### src/rtl/quad_encoder_bank_if.sv
// rtl/quad_encoder_bank_if.sv - encoder bank signal bundle; error vector present only with ENC_ERROR_EN
interface quad_encoder_bank_if #(
    parameter int NUM_CH   = 3,
    parameter int DATA_LEN = 8
);
    logic [NUM_CH-1:0]          a;
    logic [NUM_CH-1:0]          b;
    logic [NUM_CH-1:0]          clear;
    logic [NUM_CH*DATA_LEN-1:0] value;
    logic [NUM_CH-1:0]          changed;
    logic [NUM_CH-1:0]          dir;
`ifdef ENC_ERROR_EN
    logic [NUM_CH-1:0]          error;

    modport master (output a, b, clear, input value, changed, dir, error);
    modport slave  (input a, b, clear, output value, changed, dir, error);
`else
    modport master (output a, b, clear, input value, changed, dir);
    modport slave  (input a, b, clear, output value, changed, dir);
`endif
endinterface

### src/rtl/quad_encoder_bank.sv
// rtl/quad_encoder_bank.sv - multi-channel quadrature encoder front end (sync, debounce, decode, count)
// Optional sticky illegal-transition flag enabled by defining ENC_ERROR_EN.
module quad_encoder_bank #(
    parameter int NUM_CH      = 3,
    parameter int DATA_LEN    = 8,
    parameter int INC_STEP    = 1,
    parameter int DEBOUNCE    = 4,
    parameter int MODE        = 4,
    parameter int SATURATE    = 0,
    parameter int RESET_VALUE = 0
) (
    input  logic                 clk,
    input  logic                 reset,
    quad_encoder_bank_if.slave   bus
);

    localparam int                CW      = (DEBOUNCE < 2) ? 1 : $clog2(DEBOUNCE);
    localparam logic [DATA_LEN:0] STEP    = (DATA_LEN+1)'(INC_STEP);
    localparam logic [DATA_LEN-1:0] RST_VAL = DATA_LEN'(RESET_VALUE);
    localparam logic [DATA_LEN-1:0] MAX_VAL = '1;

    for (genvar i = 0; i < NUM_CH; i++) begin : g_ch
        // Bit 1 is A, bit 0 is B throughout.
        logic [1:0]          sync1, sync2, filt, prev;
        logic                a_chg, b_chg, cnt_en, up, illegal;
        logic [DATA_LEN:0]   sum, diff;
        logic [DATA_LEN-1:0] next_val, val_q;
        logic                chg_q, dir_q;

        always_ff @(posedge clk) begin
            sync1 <= {bus.a[i], bus.b[i]};
            sync2 <= sync1;
        end

        if (DEBOUNCE == 0) begin : g_nodb
            assign filt = sync2;
        end else begin : g_db
            logic [CW-1:0] db_cnt [2];

            always_ff @(posedge clk) begin
                for (int k = 0; k < 2; k++) begin
                    if (reset) begin
                        filt[k]   <= sync2[k];
                        db_cnt[k] <= '0;
                    end else if (sync2[k] != filt[k]) begin
                        if (db_cnt[k] == CW'(DEBOUNCE - 1)) begin
                            filt[k]   <= sync2[k];
                            db_cnt[k] <= '0;
                        end else begin
                            db_cnt[k] <= db_cnt[k] + 1'b1;
                        end
                    end else begin
                        db_cnt[k] <= '0;
                    end
                end
            end
        end

        always_comb begin
            a_chg   = prev[1] ^ filt[1];
            b_chg   = prev[0] ^ filt[0];
            illegal = a_chg & b_chg;
            // A edge: up when A and B now differ; B edge: up when they now match.
            up      = a_chg ? (filt[1] ^ filt[0]) : ~(filt[1] ^ filt[0]);
            if (MODE == 1)
                cnt_en = a_chg & ~b_chg & filt[1];
            else if (MODE == 2)
                cnt_en = a_chg & ~b_chg;
            else
                cnt_en = a_chg ^ b_chg;

            sum  = {1'b0, val_q} + STEP;
            diff = {1'b0, val_q} - STEP;
            if (up)
                next_val = (SATURATE != 0 && sum[DATA_LEN])  ? MAX_VAL : sum[DATA_LEN-1:0];
            else
                next_val = (SATURATE != 0 && diff[DATA_LEN]) ? '0      : diff[DATA_LEN-1:0];
        end

        always_ff @(posedge clk) begin
            prev <= reset ? sync2 : filt;
        end

`ifdef ENC_ERROR_EN
        logic err_q;
        assign bus.error[i] = err_q;
`endif

        always_ff @(posedge clk) begin
            if (reset) begin
                val_q <= RST_VAL;
                chg_q <= 1'b0;
                dir_q <= 1'b0;
`ifdef ENC_ERROR_EN
                err_q <= 1'b0;
`endif
            end else if (bus.clear[i]) begin
                val_q <= RST_VAL;
                chg_q <= 1'b0;
`ifdef ENC_ERROR_EN
                err_q <= 1'b0;
`endif
            end else begin
                chg_q <= cnt_en;
                if (cnt_en) begin
                    val_q <= next_val;
                    dir_q <= up;
                end
`ifdef ENC_ERROR_EN
                if (illegal)
                    err_q <= 1'b1;
`endif
            end
        end

        assign bus.value[i*DATA_LEN +: DATA_LEN] = val_q;
        assign bus.changed[i]                    = chg_q;
        assign bus.dir[i]                        = dir_q;
    end

endmodule

### src/flat_wrapper.sv
// flat-port wrapper written by rule: the top's interface ports become plain ports
module quad_encoder_bank_flat 
#(
    parameter int NUM_CH      = 3,
    parameter int DATA_LEN    = 8,
    parameter int INC_STEP    = 1,
    parameter int DEBOUNCE    = 4,
    parameter int MODE        = 4,
    parameter int SATURATE    = 0,
    parameter int RESET_VALUE = 0
)
  (clk, reset, bus_a, bus_b, bus_clear, bus_value, bus_changed, bus_dir);
  quad_encoder_bank_if #(.NUM_CH(NUM_CH), .DATA_LEN(DATA_LEN)) bus_i ();
  input  logic clk;
  input  logic reset;
  input wire logic [$bits(bus_i.a)-1:0] bus_a;
  input wire logic [$bits(bus_i.b)-1:0] bus_b;
  input wire logic [$bits(bus_i.clear)-1:0] bus_clear;
  output wire logic [$bits(bus_i.value)-1:0] bus_value;
  output wire logic [$bits(bus_i.changed)-1:0] bus_changed;
  output wire logic [$bits(bus_i.dir)-1:0] bus_dir;
  assign bus_i.a = bus_a;
  assign bus_i.b = bus_b;
  assign bus_i.clear = bus_clear;
  assign bus_value = bus_i.value;
  assign bus_changed = bus_i.changed;
  assign bus_dir = bus_i.dir;
  quad_encoder_bank #(.NUM_CH(NUM_CH), .DATA_LEN(DATA_LEN), .INC_STEP(INC_STEP), .DEBOUNCE(DEBOUNCE), .MODE(MODE), .SATURATE(SATURATE), .RESET_VALUE(RESET_VALUE)) u_core (.clk(clk), .reset(reset), .bus(bus_i));
endmodule
### config.mk
export PLATFORM = ihp-sg13g2
export DESIGN_NAME = quad_encoder_bank_flat
export DESIGN_NICKNAME = d
export VERILOG_FILES = /design/src/rtl/quad_encoder_bank_if.sv /design/src/rtl/quad_encoder_bank.sv /design/src/flat_wrapper.sv
export SDC_FILE = /design/constraint.sdc
export NUM_CORES = 1
export LEC_CHECK = 0
export BUFFER_PORTS_ARGS = -buffer_cell sg13g2_buf_2
export CORE_MARGIN = 17
export CORE_UTILIZATION = 24
export DETAILED_ROUTE_END_ITERATION = 8
export GPL_TIMING_DRIVEN = 0
export PLACE_DENSITY = 0.43
export SYNTH_ARGS = -nofsm -noshare
export SYNTH_HDL_FRONTEND = slang
export SYNTH_SLANG_ARGS = --single-unit
### constraint.sdc
create_clock -name clk -period 3.77 [get_ports clk]
set_clock_uncertainty 0.15 [all_clocks]
set_input_delay 0.377 -clock clk [delete_from_list [all_inputs] [get_ports clk]]
set_output_delay 0.377 -clock clk [all_outputs]
set_load 0.1 [all_outputs]
==> results.md <==
- Width of the die: 191 um
- Slew HR: 85.0%
- Required time worst endpoint: 3800 ps
- Violated checks: fanout limit
- Initial antenna violation count: 0
- WP data arrival: 1630 ps
- I/O Pins: 41
- Design Power: 0.00247 W
- Post-cts resize count: 0
- Seq/Total Area, Yosys: 54.9%
- Die Ht: 191 um
- Worst slew pin tran: 377 ps
- Synth Cell Area: 0.00589 sq mm
- Achievable clock frequency: 622 MHz
- Max_cap viols: 0
- Clk buf depth: 2
- Crit. End Element: register
- Yosys reg bits: 66
- Starting density of the core: 25.0%
- Reg clk slew, reported paths: 30 ps
- Final Max Tran Viols: 0
- CTS tree: done
- Worst hold path cell count: 0
- Synth Area per Inst: 19.4 sq um
- First-pass iteration count of the detailed router: 4
- Setup repair bufs after CTS: 0
- Critical-path maximum fanout: 8
- Max-fanout violation count: 1
- Vias per std cell: 5.22
- Port buffer count: 40
- CP Launch Type: register
- Depth of the CTS H-tree: 4
- Hold_sp: u_core.g_ch[0].sync1[1]
- DRC Markers: 0
- WL Metal2: 5470 um
- WS Path Type: register to register
- First-pass GRT wire length: 15600 um
- Leakage Power: 1040 nW
- Final hold slack: 42.4 ps
- Routed length per instance: 21.0 um
- Yosys warnings: 1
- Sum Neg Setup Slack: 0 ps
- Final period utilization: 42.6%
- Placer Congestion: 0.461
- Final setup vio count: 0
- CP startpoint: u_core.g_ch[2].filt[0]
- CTS Sinks: 66
- R2r worst-path depth: 6
- Vias in the first global route: 2446
- Final Net Count: 459
- R2R Path Start: u_core.g_ch[2].filt[0]
- VDD IR max: 0.00303 V
- PD cells: 319 mW/mm^2
- Synth unique cells: 28
- RSZ-0062 raised after global routing: false
- Metal3 WL post-DR: 4110 um
- Tap cells: 0
- Pin count of the biggest net entering global routing: 17
- Row count: 40
- Metal4 wire len: 93 um
- Cts bufs inserted: 17
- Post-Route WL: 9680 um
- Full die area: 0.0363 sq mm
- Status: finished, violations left
- Final Hold Viols: 0
- Vias: 2403
- Hpwl dp: 7180 um
- Hold-fix buffers, CTS: 0
- Worst skew pair latency: 290 ps
- Core Region: 0.0236 sq mm
- Share of cells above drive strength 1: 15.9%
- Area delta synth->final: 31.7%
- Post-route ant nets: 0
- Post-synthesis cell count: 303
- Diodes inserted: 0
- Fillers: 1522
- Final min period: 1610 ps
- Congestion Overflow GR: 0
- Initial drt markers: 93
- CTS root buffer: buf_8
- Global Route Usage Sum: 3.84%
- HP Class: register to register
## Yosys cell counts
cell	instances	area, sq um
a21oi_1	25	227
a21oi_2	5	72.6
and2_1	14	127
and3_1	2	25.4
and4_1	2	29.0
buf_1	14	102
buf_2	4	36.3
buf_8	1	23.6
dfrbpq_1	66	3230
inv_1	3	16.3
mux2_1	28	508
mux2_2	2	39.9
nand2_1	2	14.5
nand3_1	14	127
nand3b_1	3	38.1
nand4_1	10	109
nor2_1	29	210
nor3_1	14	127
nor4_1	2	21.8
o21ai_1	11	99.8
or2_1	5	45.4
or3_1	11	140
or3_2	3	43.5
or4_1	1	14.5
or4_2	1	16.3
tiehi	1	7.26
xnor2_1	24	348
xor2_1	6	87.1
## cell type report
type / count / area (sq um) / share of cell area, %
Buffer: 19 / 161 / 2.08
Timing Repair Buffer: 61 / 570 / 7.35
Inverter: 3 / 16.3 / 0.211
Clock buffer: 17 / 749 / 9.66
Multi-Input combinational cell: 214 / 2470 / 31.9
Tie cell: 66 / 479 / 6.18
Clock inverter: 14 / 76.2 / 0.982
Sequential cell: 66 / 3230 / 41.7
## worst paths after layout
path / slack [ps] / to
max reg2reg: 2160 / u_core.g_ch[2].val_q[5]
min reg2reg: 40 / u_core.g_ch[0].sync2[1]
max: 2160 / u_core.g_ch[2].val_q[5]
min: 40 / u_core.g_ch[0].sync2[1]
## flip-flops by register name, summed over array words and instances (netlist names)
name,cells
u_core.g_ch.g_db.db_cnt,12
u_core.g_ch.sync1,6
u_core.g_ch.chg_q,3
u_core.g_ch.dir_q,3
u_core.g_ch.filt,6
u_core.g_ch.prev,6
u_core.g_ch.sync2,6
u_core.g_ch.val_q,24
## cell families (layout without fill, tap and decap cells)
logic type	Yosys count	in the layout	share of synthesized area [%]
buf+inv	22	114	3.02
xor+xnor	30	30	7.39
simple gates	113	113	18.5
mux	30	30	9.30
other cells	1	66	0.123
compound gates	41	41	6.78
flops	66	66	54.9
## worst max-delay path, stage by stage, from the launching register on
cell      delay (ps)
dfrbpq_1         240
xnor2_1          300
xnor2_1          250
buf_8            130
buf_1            210
a21oi_2           70
mux2_1           140
## metal layers
metal	vias to the layer above	GRT usage (%)	part of all wire, %
Metal5	-	0	0
Metal1	1350	-	-
Metal4	0	0	0.96
Metal2	1024	9.88	57
Metal3	29	5.93	42
## metrics by stage
stage	util, %	setup WS, ps	cell area, sq um	instances
2_1_floorplan	-	2260	6360	368
3_3_place_gp	28.5	2190	6720	408
3_5_place_dp	29.0	1990	6830	423
4_1_cts	32.5	2140	7660	454
5_1_grt	32.9	2020	7760	460
6_report	32.9	2160	7760	460
## report_power, final
group	internal, W	switching (W)	total [W]
sequential	0.00103	0.0000367	0.00107
clock	0.000645	0.000267	0.000913
combinational	0.000182	0.000309	0.000491
## layout by cell type, fill, tap and decap left out, drive strengths merged
cell type     n
and4          2
or2           5
and3          2
xor2          6
inv          17
nand2         2
nand4        10
dfrbpq       66
nor2         29
mux2         30
xnor2        24
nor4          2
or3          14
o21ai        11
a21oi        30
buf          91
dlygate4sd3   6
nor3         14
nand3b        3
or4           2
tiehi        66
and2         14
nand3        14
(Power assumes the default switching activity.)
